$ cat src/rtl/ip_pkg.sv
// Shared IPv4 receive-path definitions: result codes, protocol constants,
// decoder state encoding and the ones'-complement add used by the checksum.
package ip_pkg;

  // Frame result codes reported with IP_DONE
  typedef enum logic [1:0] {
    IP_TYPE_UNSUP = 2'b00,
    IP_TYPE_UDP   = 2'b01,
    IP_TYPE_CSUM  = 2'b10,
    IP_TYPE_TRUNC = 2'b11
  } ip_type_e;

  localparam logic [7:0]  IP_PROTO_UDP   = 8'd17;
  localparam logic [15:0] ETHERTYPE_IPV4 = 16'h0800;
  localparam logic [3:0]  IPV4_MIN_IHL   = 4'd5;
  localparam logic [3:0]  IPV4_VERSION   = 4'd4;
  // Index of the last byte of the fixed 20-byte header
  localparam logic [5:0]  IPV4_BASE_LAST = 6'd19;

  // Gray-coded decoder states, matching the rest of the RX path
  typedef enum logic [2:0] {
    ST_IDLE = 3'b000,
    ST_HDR  = 3'b001,
    ST_OPT  = 3'b011,
    ST_PAY  = 3'b010,
    ST_DROP = 3'b110,
    ST_DONE = 3'b111
  } ip_state_e;

  // 16-bit ones'-complement add with end-around carry folded back in.
  // The folded result cannot carry again (max 0xFFFE + 1).
  function automatic logic [15:0] csum_add(input logic [15:0] a, input logic [15:0] b);
    logic [16:0] s;
    s = {1'b0, a} + {1'b0, b};
    return s[15:0] + {15'd0, s[16]};
  endfunction

endpackage

$ cat src/rtl/ip_csum_acc.sv
// Ones'-complement 16-bit word accumulator with synchronous clear.
// 'sum' is the running total including the word presented this cycle,
// so a caller can test the complete sum on the cycle of its last word.
module ip_csum_acc
  import ip_pkg::*;
(
  input  logic        CLK,
  input  logic        RST,
  input  logic        clr,
  input  logic        add_en,
  input  logic [15:0] word,
  output logic [15:0] sum
);

  logic [15:0] sum_q;
  logic [15:0] sum_d;

  // Running total and next accumulator value; clear wins over add
  always_comb begin
    sum   = add_en ? csum_add(sum_q, word) : sum_q;
    sum_d = clr ? 16'h0000 : sum;
  end

  // Accumulator register
  always_ff @(posedge CLK or posedge RST) begin
    if (RST) sum_q <= 16'h0000;
    else     sum_q <= sum_d;
  end

endmodule

$ cat src/rtl/ipv4_decoder.sv
// Byte-serial IPv4 header decoder. Parses and validates the header, then
// forwards the UDP datagram (trimmed to total_length) one cycle delayed,
// and reports a result code with a one-cycle IP_DONE per frame.
module ipv4_decoder
  import ip_pkg::*;
#(
  parameter logic [31:0] LOCAL_IP = 32'hC0A8_00C7
) (
  input  logic        RST,
  input  logic        CLK,
  input  logic [7:0]  IN_DATA,
  input  logic        IN_DATA_VLD,
  input  logic        IP_EN,
  output logic [7:0]  PAYLOAD_DATA,
  output logic        PAYLOAD_VLD,
  output logic        UDP_EN,
  output logic [31:0] SRC_IP,
  output logic [15:0] PAYLOAD_LEN,
  output logic        IP_DONE,
  output logic [1:0]  IP_TYPE
);

  ip_state_e   state_q, state_d;
  logic [5:0]  cnt_q, cnt_d;        // index of the header byte being sampled
  logic [3:0]  ver_q, ver_d;
  logic [3:0]  ihl_q, ihl_d;
  logic [7:0]  hi_q, hi_d;          // high byte of the current checksum word
  logic [15:0] tlen_q, tlen_d;
  logic [13:0] frag_q, frag_d;      // {MF, DF-less reserved, offset} low 14 bits
  logic [7:0]  proto_q, proto_d;
  logic [31:0] src_q, src_d;
  logic [31:0] dst_q, dst_d;
  ip_type_e    result_q, result_d;  // verdict taken on the last header byte
  logic [15:0] rem_q, rem_d;        // payload bytes still to forward
  logic        first_q, first_d;    // next forwarded byte is the first one
  logic [7:0]  pdata_q, pdata_d;
  logic        pvld_q, pvld_d;
  logic        udp_en_q, udp_en_d;
  logic [31:0] src_ip_q, src_ip_d;
  logic [15:0] plen_q, plen_d;
  logic        done_q, done_d;
  ip_type_e    ip_type_q, ip_type_d;

  logic        in_hdr;
  logic        hdr_start;
  logic        hdr_active;
  logic [5:0]  idx;
  logic [5:0]  last_idx;
  logic        is_last;
  logic [15:0] hdr_len;
  logic [15:0] pay_len;
  logic [31:0] dst_now;
  logic [15:0] csum_word;
  logic [15:0] csum_sum;
  logic        csum_clr;
  logic        csum_add_en;
  logic        ok_ver, ok_len, ok_frag, ok_proto, ok_dst, ok_csum;
  ip_type_e    verdict;

  // Byte position decode and header-length arithmetic
  always_comb begin
    in_hdr     = (state_q == ST_HDR) || (state_q == ST_OPT);
    hdr_start  = (state_q == ST_IDLE) && IP_EN && IN_DATA_VLD;
    hdr_active = hdr_start || (in_hdr && IN_DATA_VLD);
    // Byte 0 is sampled while still in IDLE, on the IP_EN edge
    idx        = in_hdr ? cnt_q : 6'd0;
    // A bad IHL (< 5) still walks the full fixed header before rejecting
    last_idx   = (ihl_q > IPV4_MIN_IHL) ? ({ihl_q, 2'b00} - 6'd1) : IPV4_BASE_LAST;
    is_last    = in_hdr && (cnt_q == last_idx);
    hdr_len    = {10'd0, ihl_q, 2'b00};
    pay_len    = tlen_q - hdr_len;
    // With IHL = 5 the last destination byte is also the last header byte
    dst_now    = (idx == IPV4_BASE_LAST) ? {dst_q[23:0], IN_DATA} : dst_q;
  end

  assign csum_clr    = (state_q == ST_IDLE);
  assign csum_add_en = hdr_active && idx[0];
  assign csum_word   = {hi_q, IN_DATA};

  ip_csum_acc u_csum (
    .CLK    (CLK),
    .RST    (RST),
    .clr    (csum_clr),
    .add_en (csum_add_en),
    .word   (csum_word),
    .sum    (csum_sum)
  );

  // Header checks and result priority: checksum error beats unsupported
  always_comb begin
    ok_ver   = (ver_q == IPV4_VERSION) && (ihl_q >= IPV4_MIN_IHL);
    ok_len   = tlen_q >= (hdr_len + 16'd8);
    ok_frag  = !frag_q[13] && (frag_q[12:0] == 13'd0);
    ok_proto = (proto_q == IP_PROTO_UDP);
    ok_dst   = (dst_now == LOCAL_IP);
    ok_csum  = (csum_sum == 16'hFFFF);
    verdict  = IP_TYPE_UDP;
    if (!ok_csum)
      verdict = IP_TYPE_CSUM;
    else if (!(ok_ver && ok_len && ok_frag && ok_proto && ok_dst))
      verdict = IP_TYPE_UNSUP;
  end

  // Field capture, next state and output strobes
  always_comb begin
    state_d   = state_q;
    cnt_d     = cnt_q;
    ver_d     = ver_q;
    ihl_d     = ihl_q;
    hi_d      = hi_q;
    tlen_d    = tlen_q;
    frag_d    = frag_q;
    proto_d   = proto_q;
    src_d     = src_q;
    dst_d     = dst_q;
    result_d  = result_q;
    rem_d     = rem_q;
    first_d   = first_q;
    pdata_d   = IN_DATA;
    pvld_d    = 1'b0;
    udp_en_d  = 1'b0;
    src_ip_d  = src_ip_q;
    plen_d    = plen_q;
    done_d    = 1'b0;
    ip_type_d = ip_type_q;

    if (hdr_active) begin
      if (!idx[0]) hi_d = IN_DATA;
      case (idx)
        6'd0:  begin ver_d = IN_DATA[7:4]; ihl_d = IN_DATA[3:0]; end
        6'd2:  tlen_d[15:8] = IN_DATA;
        6'd3:  tlen_d[7:0]  = IN_DATA;
        6'd6:  frag_d[13:8] = IN_DATA[5:0];
        6'd7:  frag_d[7:0]  = IN_DATA;
        6'd9:  proto_d      = IN_DATA;
        6'd12, 6'd13, 6'd14, 6'd15: src_d = {src_q[23:0], IN_DATA};
        6'd16, 6'd17, 6'd18, 6'd19: dst_d = {dst_q[23:0], IN_DATA};
        default: ;
      endcase
    end

    case (state_q)
      ST_IDLE: begin
        if (hdr_start) begin
          state_d = ST_HDR;
          cnt_d   = 6'd1;
        end
      end
      ST_HDR, ST_OPT: begin
        if (!IN_DATA_VLD) begin
          state_d   = ST_DONE;
          done_d    = 1'b1;
          ip_type_d = IP_TYPE_TRUNC;
        end else if (is_last) begin
          state_d  = (verdict == IP_TYPE_UDP) ? ST_PAY : ST_DROP;
          result_d = verdict;
          src_ip_d = src_q;
          plen_d   = pay_len;
          rem_d    = pay_len;
          first_d  = 1'b1;
        end else begin
          cnt_d = cnt_q + 6'd1;
          if (cnt_q == IPV4_BASE_LAST) state_d = ST_OPT;
        end
      end
      ST_PAY: begin
        if (!IN_DATA_VLD) begin
          state_d   = ST_DONE;
          done_d    = 1'b1;
          ip_type_d = (rem_q != 16'd0) ? IP_TYPE_TRUNC : IP_TYPE_UDP;
        end else if (rem_q != 16'd0) begin
          // Bytes beyond total_length are Ethernet padding and are dropped
          pvld_d   = 1'b1;
          udp_en_d = first_q;
          first_d  = 1'b0;
          rem_d    = rem_q - 16'd1;
        end
      end
      ST_DROP: begin
        if (!IN_DATA_VLD) begin
          state_d   = ST_DONE;
          done_d    = 1'b1;
          ip_type_d = result_q;
        end
      end
      ST_DONE: begin
        // IP_EN seen here is deliberately ignored
        state_d = ST_IDLE;
      end
      default: state_d = ST_IDLE;
    endcase
  end

  // State and output registers
  always_ff @(posedge CLK or posedge RST) begin
    if (RST) begin
      state_q   <= ST_IDLE;
      cnt_q     <= 6'd0;
      ver_q     <= 4'd0;
      ihl_q     <= 4'd0;
      hi_q      <= 8'd0;
      tlen_q    <= 16'd0;
      frag_q    <= 14'd0;
      proto_q   <= 8'd0;
      src_q     <= 32'd0;
      dst_q     <= 32'd0;
      result_q  <= IP_TYPE_UNSUP;
      rem_q     <= 16'd0;
      first_q   <= 1'b0;
      pdata_q   <= 8'd0;
      pvld_q    <= 1'b0;
      udp_en_q  <= 1'b0;
      src_ip_q  <= 32'd0;
      plen_q    <= 16'd0;
      done_q    <= 1'b0;
      ip_type_q <= IP_TYPE_UNSUP;
    end else begin
      state_q   <= state_d;
      cnt_q     <= cnt_d;
      ver_q     <= ver_d;
      ihl_q     <= ihl_d;
      hi_q      <= hi_d;
      tlen_q    <= tlen_d;
      frag_q    <= frag_d;
      proto_q   <= proto_d;
      src_q     <= src_d;
      dst_q     <= dst_d;
      result_q  <= result_d;
      rem_q     <= rem_d;
      first_q   <= first_d;
      pdata_q   <= pdata_d;
      pvld_q    <= pvld_d;
      udp_en_q  <= udp_en_d;
      src_ip_q  <= src_ip_d;
      plen_q    <= plen_d;
      done_q    <= done_d;
      ip_type_q <= ip_type_d;
    end
  end

  assign PAYLOAD_DATA = pdata_q;
  assign PAYLOAD_VLD  = pvld_q;
  assign UDP_EN       = udp_en_q;
  assign SRC_IP       = src_ip_q;
  assign PAYLOAD_LEN  = plen_q;
  assign IP_DONE      = done_q;
  assign IP_TYPE      = ip_type_q;

endmodule

$ cat config.mk
export PLATFORM = asap7
export DESIGN_NAME = ipv4_decoder
export DESIGN_NICKNAME = d
export VERILOG_FILES = /design/src/rtl/ip_pkg.sv /design/src/rtl/ip_csum_acc.sv /design/src/rtl/ipv4_decoder.sv
export SDC_FILE = /design/constraint.sdc
export NUM_CORES = 1
export LEC_CHECK = 0
export ABC_CLOCK_PERIOD_IN_PS = 2120
export BUFFER_PORTS_ARGS = -buffer_cell BUFx2_ASAP7_75t_R
export CORE_ASPECT_RATIO = 1.75
export CORE_UTILIZATION = 45
export CORNER = WC
export CTS_CLUSTER_SIZE = 24
export DETAILED_ROUTE_END_ITERATION = 16
export GPL_TIMING_DRIVEN = 0
export PLACE_DENSITY_LB_ADDON = 0.05
export SYNTH_ARGS = -nofsm -noshare
export SYNTH_HDL_FRONTEND = slang
export SYNTH_SLANG_ARGS = --single-unit
$ cat constraint.sdc
# times in ps, capacitances in fF
create_clock -name CLK -period 2120 [get_ports CLK]
set_input_delay 212 -clock CLK [delete_from_list [all_inputs] [get_ports CLK]]
set_output_delay 212 -clock CLK [all_outputs]
set_load 1 [all_outputs]
$ cat asap7_excerpts/config.mk
# Some lines of asap7/config.mk
# The design's config.mk overrides what is set with ?=.
export DONT_USE_CELLS          = *x1p*_ASAP7* *xp*_ASAP7*
export DONT_USE_CELLS          += SDF* ICG*
export MIN_ROUTING_LAYER       ?= M2
export MIN_CLK_ROUTING_LAYER   ?= M4
export MAX_ROUTING_LAYER       ?= M7
$ cat asap7_excerpts/tech.lef
# Some lines of asap7/lef/asap7_tech_1x_201209.lef
LAYER M1
  TYPE ROUTING ;
  DIRECTION VERTICAL ;
  PITCH 0.036 ;
  WIDTH 0.018 ;
END M1
LAYER M2
  TYPE ROUTING ;
  DIRECTION HORIZONTAL ;
  WIDTH 0.018 ;
  PITCH 0.045 0.036 ;
END M2
LAYER M3
  TYPE ROUTING ;
  DIRECTION VERTICAL ;
  PITCH 0.036 ;
  WIDTH 0.018 ;
END M3
LAYER M4
  TYPE ROUTING ;
  DIRECTION HORIZONTAL ;
  PITCH 0.048 ;
  WIDTH 0.024 ;
END M4
LAYER M5
  TYPE ROUTING ;
  DIRECTION VERTICAL ;
  PITCH 0.048 ;
  WIDTH 0.024 ;
END M5
LAYER M6
  TYPE ROUTING ;
  DIRECTION HORIZONTAL ;
  PITCH 0.064 ;
  WIDTH 0.032 ;
END M6
LAYER M7
  TYPE ROUTING ;
  DIRECTION VERTICAL ;
  PITCH 0.064 ;
  WIDTH 0.032 ;
  TYPE ROUTING ;
  DIRECTION VERTICAL ;
END M7
# Some lines of asap7/lef/asap7sc7p5t_28_R_1x_220121a.lef
SITE asap7sc7p5t
  CLASS CORE ;
  SIZE 0.054 BY 0.270 ;
END asap7sc7p5t
$ cat asap7_excerpts/setRC.tcl
# Some lines of asap7/setRC.tcl
# Resistance in kohm and capacitance in fF, per um of wire. Final timing uses extracted values instead.
set_layer_rc -layer M2 -resistance 4.62311E-02 -capacitance 1.84542E-01
set_layer_rc -layer M3 -resistance 3.63251E-02 -capacitance 1.53955E-01
set_layer_rc -layer M4 -resistance 2.03083E-02 -capacitance 1.89434E-01
set_layer_rc -layer M5 -resistance 1.93005E-02 -capacitance 1.71593E-01
set_layer_rc -layer M6 -resistance 1.18619E-02 -capacitance 1.76146E-01
set_layer_rc -layer M7 -resistance 1.25311E-02 -capacitance 1.47030E-01
set_wire_rc -signal -resistance 3.23151E-02 -capacitance 1.73323E-01
set_wire_rc -clock -resistance 5.13971E-02 -capacitance 1.44549E-01
$ cat asap7_excerpts/cells.lib
/* Parts of the Liberty data used for synthesis and timing (excerpt, values as in the source). It
   holds, for a selection of cell families, the type with the most instances after synthesis of the
   first run. It also covers part of the worst setup path after layout of the first run. Delay
   tables are given for some arcs of that path. Where several tables fit an arc's edges, the slowest
   sets its delay; tables that set no delay on this path are left out. Further tables are examples,
   with their first few index points only. All files have the units and conditions of the first.
   Other cells, attributes and tables are omitted. */
/* asap7/lib/NLDM/asap7sc7p5t_AO_RVT_SS_nldm_211120.lib.gz */
library (asap7sc7p5t_AO_RVT_SS_nldm_211120) {
  delay_model : table_lookup;
  capacitive_load_unit (1,ff);
  leakage_power_unit : "1pW";
  time_unit : "1ps";
  voltage_unit : "1V";
  nom_temperature : 100;
  nom_voltage : 0.63;
  operating_conditions (PVT_0P63V_100C) {
    process : 1;
    temperature : 100;
    voltage : 0.63;
  }
  lu_table_template (delay_template_7x7_x1) {
    variable_1 : input_net_transition;
    variable_2 : total_output_net_capacitance;
  }
  cell (AO22x2_ASAP7_75t_R) {
    area : 0.1458;
    pin (Y) {
      direction : output;
      function : "(A1 * A2) + (B1 * B2)";
      timing () {
        related_pin : "B2";
        timing_sense : positive_unate;
        timing_type : combinational;
        when : "(!A1 * A2 * B1)";
        cell_fall (delay_template_7x7_x1) {
          index_1 ("5, 10, 20, 40, 80, 160, 320");
          index_2 ("1.44, 2.88, 5.76, 11.52, 23.04, 46.08, 92.16");
          values ( \
            "38.35, 43.7419, 52.5448, 67.7928, 96.1789, 152.267, 263.914", \
            "39.719, 45.0536, 53.8265, 69.0453, 97.538, 153.57, 265.208", \
            "42.321, 47.6936, 56.4663, 71.6812, 100.197, 156.234, 267.874", \
            "48.5419, 53.9151, 62.5897, 77.8281, 106.344, 162.376, 274.014", \
            "59.2908, 64.8341, 73.7396, 88.9859, 117.497, 173.553, 285.179", \
            "73.9176, 79.797, 89.0778, 104.57, 133.528, 189.613, 301.149", \
            "93.2589, 99.6352, 109.542, 125.651, 154.736, 211.064, 323.12" \
          );
        }
      }
    }
    pin (A1) {
      direction : input;
      capacitance : 0.470834;
      rise_capacitance : 0.470834;
      fall_capacitance : 0.46931;
    }
    pin (A2) {
      direction : input;
      capacitance : 0.516788;
      rise_capacitance : 0.513191;
      fall_capacitance : 0.516788;
    }
    pin (B1) {
      direction : input;
      capacitance : 0.504317;
      rise_capacitance : 0.504317;
      fall_capacitance : 0.497997;
    }
    pin (B2) {
      direction : input;
      capacitance : 0.543511;
      rise_capacitance : 0.543511;
      fall_capacitance : 0.543232;
    }
  }
}
/* asap7/lib/NLDM/asap7sc7p5t_INVBUF_RVT_SS_nldm_220122.lib.gz */
library (asap7sc7p5t_INVBUF_RVT_SS_nldm_211120) {
  lu_table_template (delay_template_7x7_x1) {
    variable_1 : input_net_transition;
    variable_2 : total_output_net_capacitance;
  }
  cell (BUFx3_ASAP7_75t_R) {
    area : 0.08748;
    pin (Y) {
      direction : output;
      function : "A";
      timing () {
        related_pin : "A";
        timing_sense : positive_unate;
        timing_type : combinational;
        cell_fall (delay_template_7x7_x1) {
          index_1 ("5, 10, 20, 40, 80, 160, 320");
          index_2 ("1.44, 2.88, 5.76, 11.52, 23.04, 46.08, 92.16");
          values ( \
            "24.8193, 28.1881, 33.8516, 43.8214, 62.7618, 100.097, 174.548", \
            "26.432, 29.8185, 35.4588, 45.4512, 64.3912, 101.754, 176.216", \
            "30.0864, 33.4763, 39.1304, 49.1311, 68.0859, 105.434, 179.877", \
            "37.0392, 40.4033, 46.0787, 56.0753, 74.8951, 112.239, 186.67", \
            "47.6339, 51.3206, 57.2445, 67.4644, 86.3942, 123.388, 197.774", \
            "61.529, 65.5229, 72.0153, 82.5057, 101.724, 138.992, 212.794", \
            "79.2514, 83.8899, 91.0093, 102.165, 121.673, 158.937, 233.361" \
          );
        }
      }
    }
    pin (A) {
      direction : input;
      capacitance : 0.587707;
      rise_capacitance : 0.587656;
      fall_capacitance : 0.587707;
    }
  }
  cell (INVx1_ASAP7_75t_R) {
    area : 0.04374;
    leakage_power () {
      value : 707.158;
    }
    pin (Y) {
      direction : output;
      function : "!A";
    }
    pin (A) {
      direction : input;
      capacitance : 0.578766;
      rise_capacitance : 0.578766;
      fall_capacitance : 0.578112;
    }
  }
}
/* asap7/lib/NLDM/asap7sc7p5t_OA_RVT_SS_nldm_211120.lib.gz */
library (asap7sc7p5t_OA_RVT_SS_nldm_211120) {
  cell (OA21x2_ASAP7_75t_R) {
    area : 0.10206;
    leakage_power () {
      value : 2495.68;
    }
    pin (Y) {
      direction : output;
      function : "(A1 * B) + (A2 * B)";
    }
    pin (A1) {
      direction : input;
      capacitance : 0.513005;
      rise_capacitance : 0.508331;
      fall_capacitance : 0.513005;
    }
    pin (A2) {
      direction : input;
      capacitance : 0.542924;
      rise_capacitance : 0.542924;
      fall_capacitance : 0.542145;
    }
    pin (B) {
      direction : input;
      capacitance : 0.531608;
      rise_capacitance : 0.531608;
      fall_capacitance : 0.525547;
    }
  }
}
/* asap7/lib/NLDM/asap7sc7p5t_SEQ_RVT_SS_nldm_220123.lib */
library (asap7sc7p5t_SEQ_RVT_SS_nldm_220123) {
  power_lut_template (passive_power_template_7x1) {
    variable_1 : input_transition_time;
  }
  cell (DFFASRHQNx1_ASAP7_75t_R) {
    area : 0.37908;
    leakage_power () {
      value : 4004.39;
    }
    pin (QN) {
      direction : output;
      function : "IQN";
    }
    pin (CLK) {
      direction : input;
      capacitance : 0.433982;
      rise_capacitance : 0.433982;
      fall_capacitance : 0.433396;
      internal_power () {
        when : "(!D * !RESETN * !SETN * !QN)";
        rise_power (passive_power_template_7x1) {
          index_1 ("5, 10, 20");
          values ( \
            "0.212268, 0.210696, 0.208206" \
          );
        }
      }
    }
    pin (D) {
      direction : input;
      capacitance : 0.527811;
      rise_capacitance : 0.527811;
      fall_capacitance : 0.521693;
    }
    pin (RESETN) {
      direction : input;
      capacitance : 0.704025;
      rise_capacitance : 0.704025;
      fall_capacitance : 0.701066;
    }
    pin (SETN) {
      direction : input;
      capacitance : 1.02641;
      rise_capacitance : 1.02641;
      fall_capacitance : 1.0259;
    }
    ff (IQN,IQNN) {
      clear : "!SETN";
      clocked_on : "CLK";
      next_state : "!D";
      preset : "!RESETN";
    }
  }
}
/* asap7/lib/NLDM/asap7sc7p5t_SIMPLE_RVT_SS_nldm_211120.lib.gz */
library (asap7sc7p5t_SIMPLE_RVT_SS_nldm_211120) {
  lu_table_template (delay_template_7x7_x1) {
    variable_1 : input_net_transition;
    variable_2 : total_output_net_capacitance;
  }
  cell (AND2x2_ASAP7_75t_R) {
    area : 0.08748;
    leakage_power () {
      value : 2258.46;
    }
    pin (Y) {
      direction : output;
      function : "(A * B)";
    }
    pin (A) {
      direction : input;
      capacitance : 0.447496;
      rise_capacitance : 0.447496;
      fall_capacitance : 0.437154;
    }
    pin (B) {
      direction : input;
      capacitance : 0.490388;
      rise_capacitance : 0.489888;
      fall_capacitance : 0.490388;
    }
  }
  cell (NAND2x1_ASAP7_75t_R) {
    area : 0.08748;
    leakage_power () {
      value : 1019.9;
    }
    pin (Y) {
      direction : output;
      function : "(!A) + (!B)";
    }
    pin (A) {
      direction : input;
      capacitance : 0.924899;
      rise_capacitance : 0.924899;
      fall_capacitance : 0.89242;
    }
    pin (B) {
      direction : input;
      capacitance : 0.924444;
      rise_capacitance : 0.924352;
      fall_capacitance : 0.924444;
    }
  }
  cell (NOR2x1_ASAP7_75t_R) {
    area : 0.08748;
    pin (Y) {
      direction : output;
      function : "(!A * !B)";
      timing () {
        related_pin : "B";
        timing_sense : negative_unate;
        timing_type : combinational;
        cell_fall (delay_template_7x7_x1) {
          index_1 ("5, 10, 20, 40, 80, 160, 320");
          index_2 ("0.72, 1.44, 2.88, 5.76, 11.52, 23.04, 46.08");
          values ( \
            "10.1934, 13.9223, 20.9734, 34.9962, 62.8774, 118.555, 229.875", \
            "11.8605, 15.5936, 22.746, 36.7519, 64.6009, 120.45, 231.687", \
            "15.4593, 19.281, 26.4083, 40.5106, 68.3756, 124.102, 235.211", \
            "20.5977, 25.8017, 33.9297, 48.0459, 75.9674, 131.651, 242.712", \
            "27.8939, 35.2207, 46.3748, 63.4005, 91.3216, 146.939, 257.706", \
            "38.4387, 48.4326, 64.1508, 87.6635, 122.453, 178.686, 287.481", \
            "53.7454, 67.3051, 89.0294, 120.683, 169.392, 239.551, 352.34" \
          );
        }
      }
    }
    pin (A) {
      direction : input;
      capacitance : 0.940205;
      rise_capacitance : 0.913092;
      fall_capacitance : 0.940205;
    }
    pin (B) {
      direction : input;
      capacitance : 0.955654;
      rise_capacitance : 0.955654;
      fall_capacitance : 0.953931;
    }
  }
}
# ---- The excerpt's cells in the synthesized netlist of the first run
# cell_type n area_um2
set synth_cell_usage {}
lappend synth_cell_usage {DFFASRHQNx1 223 84.535}
lappend synth_cell_usage {NAND2x1 143 12.510}
lappend synth_cell_usage {OA21x2 135 13.778}
lappend synth_cell_usage {INVx1 121 5.293}
lappend synth_cell_usage {AND2x2 91 7.961}
lappend synth_cell_usage {NOR2x1 32 2.799}
lappend synth_cell_usage {AO22x2 2 0.292}
lappend synth_cell_usage {BUFx3 1 0.087}
lappend synth_cell_usage {{other types (32)} 464 50.928}
lappend synth_cell_usage {{all cells} 1212 178.182}

# ---- Cell delays on the worst setup path of the routed design of the first run
# Loads are pin plus wire capacitance. Wire resistance can move a delay away from a plain table lookup.
dict set report layout_launch {
  path_type {input to register}
  port_arrival_ps 212.0
}
# cell_type pins edge_in_out wire_delay_in_ps input_transition_ps fanout output_load_fF cell_delay_ps
set layout_arcs {}
lappend layout_arcs {BUFx2 A->Y fall->fall 0.1 0.2 6 5.22 36.8}
lappend layout_arcs {INVx2 A->Y fall->rise 0.6 34.6 2 1.63 18.7}
lappend layout_arcs {NOR2x1 B->Y rise->fall 0.1 21.5 1 1.52 20.1}
lappend layout_arcs {FAx1 CI->CON fall->rise 0.1 38.9 2 1.58 49.0}
lappend layout_arcs {INVx1 A->Y rise->fall 0.1 76.6 1 0.93 26.0}
lappend layout_arcs {MAJx2 C->Y fall->fall 0.0 27.3 3 2.73 52.2}
lappend layout_arcs {AO221x1 B2->Y fall->fall 0.3 26.0 2 1.63 53.9}
lappend layout_arcs {AND3x1 B->Y fall->fall 0.3 28.8 2 1.24 32.3}
lappend layout_arcs {OR4x1 C->Y fall->fall 0.1 17.9 2 1.19 62.4}
lappend layout_arcs {OR5x1 D->Y fall->fall 0.1 27.3 1 1.68 82.7}
lappend layout_arcs {BUFx3 A->Y fall->fall 0.3 37.7 8 5.94 45.4}
lappend layout_arcs {OR4x1 C->Y fall->fall 0.2 28.0 2 1.62 67.6}
lappend layout_arcs {OR3x1 C->Y fall->fall 0.2 32.3 1 0.73 48.6}
lappend layout_arcs {AO22x2 B2->Y fall->fall 0.1 18.6 2 1.86 43.5}
lappend layout_arcs {OR5x1 A->Y fall->fall 0.2 21.6 1 1.35 67.3}
lappend layout_arcs {NOR3x1 C->Y fall->rise 0.1 33.0 3 3.56 42.7}
lappend layout_arcs {AO22x2 B1->Y rise->rise 0.5 65.3 1 0.67 41.3}
dict set report layout_path_end {
  arrival_ps 1005.8
  required_ps 2201.7
  slack_ps 1195.9
}

==> results of run 1 <==
## layout make-up
class                      count  area share [%]
clock buffer                  21            2.31
tap                          194            2.75
sequential                   223            41.1
buffer                        72            2.56
timing repair buffer          77            3.45
inverter                     123            2.65
tie                          223            4.74
clock inverter                 1          0.0709
multi-input combinational    793            40.3
## Yosys cell counts (all sizes together) (2+ instances only)
cell	instances	area [um2]
AO32	8	0.933
NAND3	2	0.321
NAND2	143	12.5
OR2	16	1.40
OR4	14	1.43
AND2	91	7.96
AO211	2	0.467
OA211	10	1.17
AOI22	2	0.292
OR3	19	1.66
AND4	17	1.74
OA222	2	0.350
OAI21	11	1.28
OA22	2	0.292
FA	5	1.02
AND5	13	1.52
AOI21	70	8.16
XOR2	15	2.41
AND3	39	3.41
AO21	59	5.16
INV	123	5.41
NOR3	6	0.962
XNOR2	34	5.45
OR5	9	1.05
OA21	135	13.8
BUF	72	5.26
AO221	4	0.583
NOR2	32	2.80
OAI22	11	1.60
DFFASRHQN	223	84.5
AO22	10	1.34
MAJ	8	1.05
## flip-flops by register name, indices dropped and copies added, names as in the netlist, 8 cells and up
register      count
hi_q              8
PAYLOAD_LEN      16
proto_q           8
frag_q           14
u_csum.sum_q     16
SRC_IP           32
src_q            32
tlen_q           16
rem_q            16
dst_q            32
PAYLOAD_DATA      8
## worst max-delay path, cell delays in order
cell,delay [ps]
BUFx2_ASAP7_75t_R,37
INVx2_ASAP7_75t_R,19
NOR2x1_ASAP7_75t_R,20
FAx1_ASAP7_75t_R,49
INVx1_ASAP7_75t_R,26
MAJx2_ASAP7_75t_R,52
AO221x1_ASAP7_75t_R,54
AND3x1_ASAP7_75t_R,32
OR4x1_ASAP7_75t_R,62
OR5x1_ASAP7_75t_R,83
BUFx3_ASAP7_75t_R,45
OR4x1_ASAP7_75t_R,68
OR3x1_ASAP7_75t_R,49
AO22x2_ASAP7_75t_R,43
OR5x1_ASAP7_75t_R,67
NOR3x1_ASAP7_75t_R,43
AO22x2_ASAP7_75t_R,41
## kinds of logic (layout without fill, tap and decap cells)
group / Yosys count / after routing / synth area share [%]
xor+xnor: 49 / 49 / 4.41
buf+inv: 195 / 294 / 5.99
simple gates: 401 / 401 / 20.6
fa+ha+maj: 13 / 13 / 1.16
other cells: 1 / 223 / 0.0245
compound gates: 330 / 330 / 20.3
flops: 223 / 223 / 47.4
## routing by layer
| metal | vias up | routed length [um] | share of wire, % | GRT usage (%) |
|---|---|---|---|---|
| M7 | - | 0 | 0 | 0 |
| M6 | 0 | 0 | 0 | 0 |
| M5 | 0 | 56 | 1.5 | 1.40 |
| M4 | 43 | 194 | 5.1 | 1.44 |
| M3 | 378 | 2230 | 59 | 23.3 |
| M2 | 6917 | 1320 | 35 | 20.0 |
| M1 | 4443 | - | - | - |
## power breakdown
| part | internal, mW | total (mW) | leakage, nW | switching (mW) |
|---|---|---|---|---|
| clock network | 0.0361 | 0.0691 | 101 | 0.0329 |
| logic | 0.117 | 0.228 | 1430 | 0.110 |
| registers | 0.133 | 0.160 | 570 | 0.0273 |
| total | 0.285 | 0.457 | 2100 | 0.170 |
## worst min-delay path by stage
stage,slack [ps],startpoint,end
2_1_floorplan,78,dst_q[27],dst_q[27]
3_3_place_gp,82,dst_q[27],dst_q[27]
3_5_place_dp,82,dst_q[27],dst_q[27]
4_1_cts,82,dst_q[27],dst_q[27]
5_1_grt,83,dst_q[27],dst_q[27]
6_report,81,dst_q[27],dst_q[27]
==> results.rst, run 1 <==
.. list-table::
   :header-rows: 1

   * - Metric
     - Value
   * - Worst-case clock buffer depth
     - 3
   * - Initial cell density of the core
     - 45.3%
   * - Vias per Instance
     - 6.82
   * - Post-CTS Hold Buffers
     - 0
   * - CP Max Fanout
     - 8
   * - Final setup violation count
     - 0
   * - Final RePlAce weighted congestion
     - ~0.56
   * - Maximum VDD drop
     - roughly 0.00071 V
   * - CP startpoint
     - IN_DATA[0]
   * - Via count
     - 11,800
   * - Data arrival, critical path
     - just over 1000 ps
   * - Die outline width
     - about 17 um
   * - WL/cell
     - between 2 and 2.5 um
   * - Launch point of the worst reg-to-reg path
     - u_csum.sum_q[0]
   * - Final setup margin
     - 1196 ps
   * - Site Rows
     - 97
   * - Max-slew violations
     - 0
   * - Final std cells w/o fill
     - 1,727
   * - Worst-skew pair later-pin latency
     - between 100 and 150 ps
   * - Largest net degree at the start of global routing
     - 38
   * - Summed negative setup slack over all endpoints
     - 0 ps
   * - Post-Place Worst Slack
     - 1081 ps
   * - Status
     - complete, no violations
   * - Least-Margin Pin Slew
     - around 170 ps
   * - Remaining routing DRC violations
     - 0
   * - Commonest cells after routing, fill and taps aside
     - DFFASRHQNx1_ASAP7_75t_R (223), TIEHIx1_ASAP7_75t_R (223), BUFx2_ASAP7_75t_R (146)
   * - Critical path startpoint category
     - input port
   * - Class of the most critical hold timing path
     - register to register
   * - Worst R2R Setup Slack
     - ~1200 ps
   * - Period minus WS final
     - 924 ps
   * - Filler cells
     - between 2,000 and 2,500
   * - Sequential element share of the synthesized area
     - between 40% and 50%
   * - Synth Warn #
     - 1
   * - Port Buf Inserts
     - 71
   * - Max-slew headroom
     - about half
   * - Crit share post-route
     - 43.6%
   * - FFs w/ async S/R, synth
     - 100%
   * - Most used DFF post-synth
     - DFFASRHQNx1_ASAP7_75t_R
   * - Req. time, crit path
     - between 2000 and 2500 ps
   * - Number of cells traversed by the worst register-to-register path
     - 15
   * - Number of primary I/O pins
     - between 70 and 80
   * - Drt first pass iters
     - 3
   * - Initial drt markers
     - between 200 and 250
   * - Post-synthesis to final-layout area growth
     - 15.4%
   * - Worst Setup End Kind
     - register
   * - Number of synthesized register bits
     - about 220
   * - Total placed instance area
     - 201 um2
   * - Number of instances resized during post-cts repair
     - 0
   * - Total wirelength of the detailed-routed design
     - around 3800 um
   * - Worst setup endpoint
     - result_q[0]
   * - Post-CTS setup buffer count
     - 0
   * - R2r endpoint
     - result_q[0]
   * - Leak pwr
     - around 2100 nW
   * - Die Footprint
     - between 400 and 500 um2
   * - Global-route wire length before repair
     - a little under 6000 um
   * - Synthesized area
     - 178 um2
   * - Final setup skew
     - between 10 and 15 ps
   * - Total global routing track utilization
     - under 10%
   * - Layout cell share with drive strength beyond 1
     - 32.2%
   * - Worst Hold Depth
     - 1
   * - H-tree depth
     - 1
   * - Multi-input gate area
     - ~83 um2
   * - Number of max-cap violations
     - 0
   * - Netlist cell types
     - 40
   * - PD cells
     - approximately 2200 nW/um2
   * - Worst Hold Slack
     - roughly 80 ps
   * - Final design area excluding fillers
     - slightly above 200 um2
   * - Share of the core filled with cells
     - a little over half
   * - Vertical die dimension
     - ~28 um
   * - Core area
     - around 390 um2
   * - Mean cell area of the mapped netlist
     - ~0.15 um2
   * - Storage element area
     - about 85 um2
   * - Dpl cells
     - 1,705
   * - Setup CP Type
     - input port to register
   * - Number of global-route vias before repair
     - approximately 11,000
   * - Setup repair after global routing missed its margin
     - false
   * - Half-perimeter wire length of the detailed placement result
     - between 2000 and 3000 um
   * - Clock Root Buffer
     - BUFx8_ASAP7_75t_R
   * - NumNets Final
     - about 1,500
   * - Total congestion overflow
     - 0
   * - Peak Freq
     - 1080 MHz
   * - Design Power
     - 0.457 mW
   * - Clock tree from TritonCTS
     - built
   * - Total clock buffers created by CTS
     - 13
   * - Clock sinks
     - 223
   * - Final hold violations
     - 0
   * - Clock slew seen by the registers of the worst setup and hold paths
     - roughly 23 ps
   * - Number of diodes added for antenna fixing
     - 0
   * - Cells after Synth
     - about 1,200
   * - Antenna-violating nets left
     - 0
Note: power is estimated with default switching activity, not from simulation.
==> run 2: changes to the inputs <==
- ABC_CLOCK_PERIOD_IN_PS: 2120 -> 812
- clock period: 2120 -> 812 ps (I/O delays scaled with it)
==> results.rst, run 2 (same netlist as run 1, synthesis figures left out) <==
.. list-table::
   :header-rows: 1

   * - Metric
     - Value
   * - Layout cell share with drive strength beyond 1
     - 33.5% (+1.3 points)
   * - Relative contribution of sequential cells to total power
     - 34.7% (-0.4 points)
   * - Peak Freq
     - 1200 MHz
   * - Leak pwr
     - 2140 nW (+1.8%)
   * - Fraction of power spent switching nets
     - 37.2% (+0.054 points)
   * - PD cells
     - 5790 nW/um2 (+160%)
   * - Final setup margin
     - -20.4 ps (-1216 ps)
   * - Share of the core filled with cells
     - 52.9% (+0.58 points)
   * - Max-slew headroom
     - 50.3% (+1.9 points)
   * - Initial drt markers
     - 218 (+1.9%)
   * - Maximum VDD drop
     - 0.00220 V (+210%)
   * - Clock tree from TritonCTS
     - built
   * - Req. time, crit path
     - 897 ps (-1305 ps)
   * - Half-perimeter wire length of the detailed placement result
     - 2910 um (+0.39%)
   * - Number of max-cap violations
     - 0 (unchanged)
   * - Least-Margin Pin Slew
     - 159 ps (-6.08 ps)
   * - Remaining routing DRC violations
     - 0 (unchanged)
   * - Final setup violation count
     - 3 (+3)
   * - Fraction of power consumed by combinational cells
     - 50.2% (+0.4 points)
   * - Data arrival, critical path
     - 918 ps (-88 ps)
   * - Final RePlAce weighted congestion
     - 0.562 (-0.50%)
   * - Worst-skew pair later-pin latency
     - 117 ps (-2 ps)
   * - Core area
     - 393 um2 (unchanged)
   * - Total clock buffers created by CTS
     - 13 (unchanged)
   * - Number of diodes added for antenna fixing
     - 0 (unchanged)
   * - Clock network fraction of total power
     - 15.1% (about the same)
   * - Drt first pass iters
     - 4 (+1)
   * - Die Footprint
     - 483 um2 (unchanged)
   * - Number of global-route vias before repair
     - 11,300 (+2.1%)
   * - Global routing usage on M4
     - 1.30% (-0.14 points)
   * - Clock sinks
     - 223 (unchanged)
   * - Setup CP Type
     - register to register
   * - Violated checks
     - setup timing
   * - Antenna-violating nets left
     - 0 (unchanged)
   * - Max-slew violations
     - 0 (unchanged)
   * - Class of the most critical hold timing path
     - input port to asynchronous set/reset pin
   * - Net switching power
     - 0.447 mW (+160%)
   * - NumNets Final
     - 1,574 (+2.0%)
   * - Int Power
     - 0.753 mW (+160%)
   * - WL/cell
     - 2.20 um (-0.15%)
   * - Worst Hold Slack
     - 14.3 ps (-66.2 ps)
   * - Period minus WS final
     - approximately 830 ps
   * - Site Rows
     - 97 (unchanged)
   * - Setup repair after global routing missed its margin
     - true
   * - Initial cell density of the core
     - 45.3% (unchanged)
   * - Number of primary I/O pins
     - 73 (unchanged)
   * - Summed negative setup slack over all endpoints
     - -44.1 ps (-44.1 ps)
   * - Final std cells w/o fill
     - 1,757 (+1.7%)
   * - Total congestion overflow
     - 0 (unchanged)
   * - Status
     - complete, but fails checks
   * - Most Used Layer, Global Route
     - M3
   * - Critical path startpoint category
     - register
   * - Post-synthesis to final-layout area growth
     - 16.7%
   * - Clock Root Buffer
     - BUFx8_ASAP7_75t_R
   * - Die outline width
     - 17.0 um (unchanged)
   * - Total wirelength of the detailed-routed design
     - 3860 um (+1.6%)
   * - Crit share post-route
     - 103%
   * - Total global routing track utilization
     - 9.76% (+0.14 points)
   * - Worst-case clock buffer depth
     - 3 (unchanged)
   * - Commonest cells after routing, fill and taps aside
     - DFFASRHQNx1_ASAP7_75t_R (223), TIEHIx1_ASAP7_75t_R (223), BUFx2_ASAP7_75t_R (171)
   * - Dpl cells
     - 1,703 (-0.12%)
   * - Final hold violations
     - 0 (unchanged)
   * - Final setup skew
     - 11.1 ps (-2.52 ps)
   * - GR M2 Demand/Resource
     - 19.9% (about the same)
   * - Vertical die dimension
     - 28.3 um (unchanged)
   * - Via count
     - 11,900 (+1.2%)
   * - CP Max Fanout
     - 6 (-2)
   * - Global-route wire length before repair
     - 6020 um (+1.6%)
   * - Vias per Instance
     - 6.79 (-0.53%)
   * - H-tree depth
     - 1 (unchanged)
   * - Worst Setup End Kind
     - register
   * - Largest net degree at the start of global routing
     - 52 (+37%)
   * - Port Buf Inserts
     - 71 (unchanged)
   * - Clock slew seen by the registers of the worst setup and hold paths
     - 25 ps (+2 ps)
   * - M3 track demand over resource
     - 24.0% (+0.62 points)
run 2: cell types whose count changed in the layout (fill, tap and decap cells not counted):
| cell | change |
|---|---|
| BUFx2_ASAP7_75t_R | +25 |
| INVx6_ASAP7_75t_R | +1 |
| INVx4_ASAP7_75t_R | -1 |
| BUFx3_ASAP7_75t_R | +5 |
| INVx3_ASAP7_75t_R | +1 |
| BUFx24_ASAP7_75t_R | +3 |
| BUFx10_ASAP7_75t_R | +1 |
| BUFx16f_ASAP7_75t_R | -5 |
run 2: path summary, 6_finish.rpt:
path / from / to / slack, ps / depth (start not counted)
hold reg to reg: dst_q[27] / dst_q[27] / 82 / 1
max in group asynchronous: RST / u_csum.sum_q[14] / 540 / 6
min in group CLK: IN_DATA[6] / PAYLOAD_DATA[6] / 27 / 3
setup reg to reg: hi_q[5] / result_q[0] / -20 / 13
hold / removal: RST / frag_q[7] / 14 / 3
setup / recovery: hi_q[5] / result_q[0] / -20 / 13
run 2: layout make-up:
cell class	instances	area (um2)
plain buffers	72	5.26
clock buffers	19	4.74
clock inverters	2	0.219
fillers	2158	185
inverters	123	5.48
multi-input cells	793	82.9
flip-flops and latches	223	84.5
well taps	194	5.66
tie cells	223	9.75
repair buffers	108	9.29
run 2: worst max-delay path, stage by stage (launching register included):
cell	delay, ps
DFFASRHQNx1_ASAP7_75t_R	124
OA211x2_ASAP7_75t_R	68
OR3x1_ASAP7_75t_R	45
AO32x1_ASAP7_75t_R	47
MAJx2_ASAP7_75t_R	61
OR2x2_ASAP7_75t_R	51
OR5x1_ASAP7_75t_R	73
BUFx3_ASAP7_75t_R	39
OR4x1_ASAP7_75t_R	65
OR3x1_ASAP7_75t_R	48
AO22x2_ASAP7_75t_R	41
OR5x1_ASAP7_75t_R	67
NOR3x1_ASAP7_75t_R	30
AO22x2_ASAP7_75t_R	36
run 2: repair_timing:
item,CTS,global route
hold buffers,16,1
pin swaps,8,1
resized for setup,2,0
hold endpoints to repair,48,1
endpoints found under the setup margin,3,3
setup buffers,14,2
run 2: power groups by stage:
| stage | clock network, mW | logic [mW] | registers (mW) |
|---|---|---|---|
| after floorplan | 0 | 0.513 | 0.412 |
| after global placement | 0 | 0.586 | 0.426 |
| after detailed placement | 0 | 0.592 | 0.423 |
| after CTS | 0.186 | 0.604 | 0.417 |
| after global routing | 0.193 | 0.634 | 0.422 |
| final | 0.182 | 0.604 | 0.417 |
run 2: through the flow:
step	instance area, um2	power (mW)	setup slack, ps
2_1_floorplan	188	0.925	-6.06
3_3_place_gp	199	1.01	-90.1
3_5_place_dp	200	1.02	-89.5
4_1_cts	208	1.21	-24.3
5_1_grt	208	1.25	-45.5
6_report	208	1.20	-20.4
run 2: per-layer routing:
metal | vias up | routed length (um) | part of all wire, %
M7 | - | 0 | 0
M6 | 0 | 0 | 0
M5 | 0 | 68 | 1.8
M4 | 46 | 220 | 5.7
M3 | 429 | 2270 | 59
M2 | 6943 | 1300 | 34
M1 | 4504 | - | -
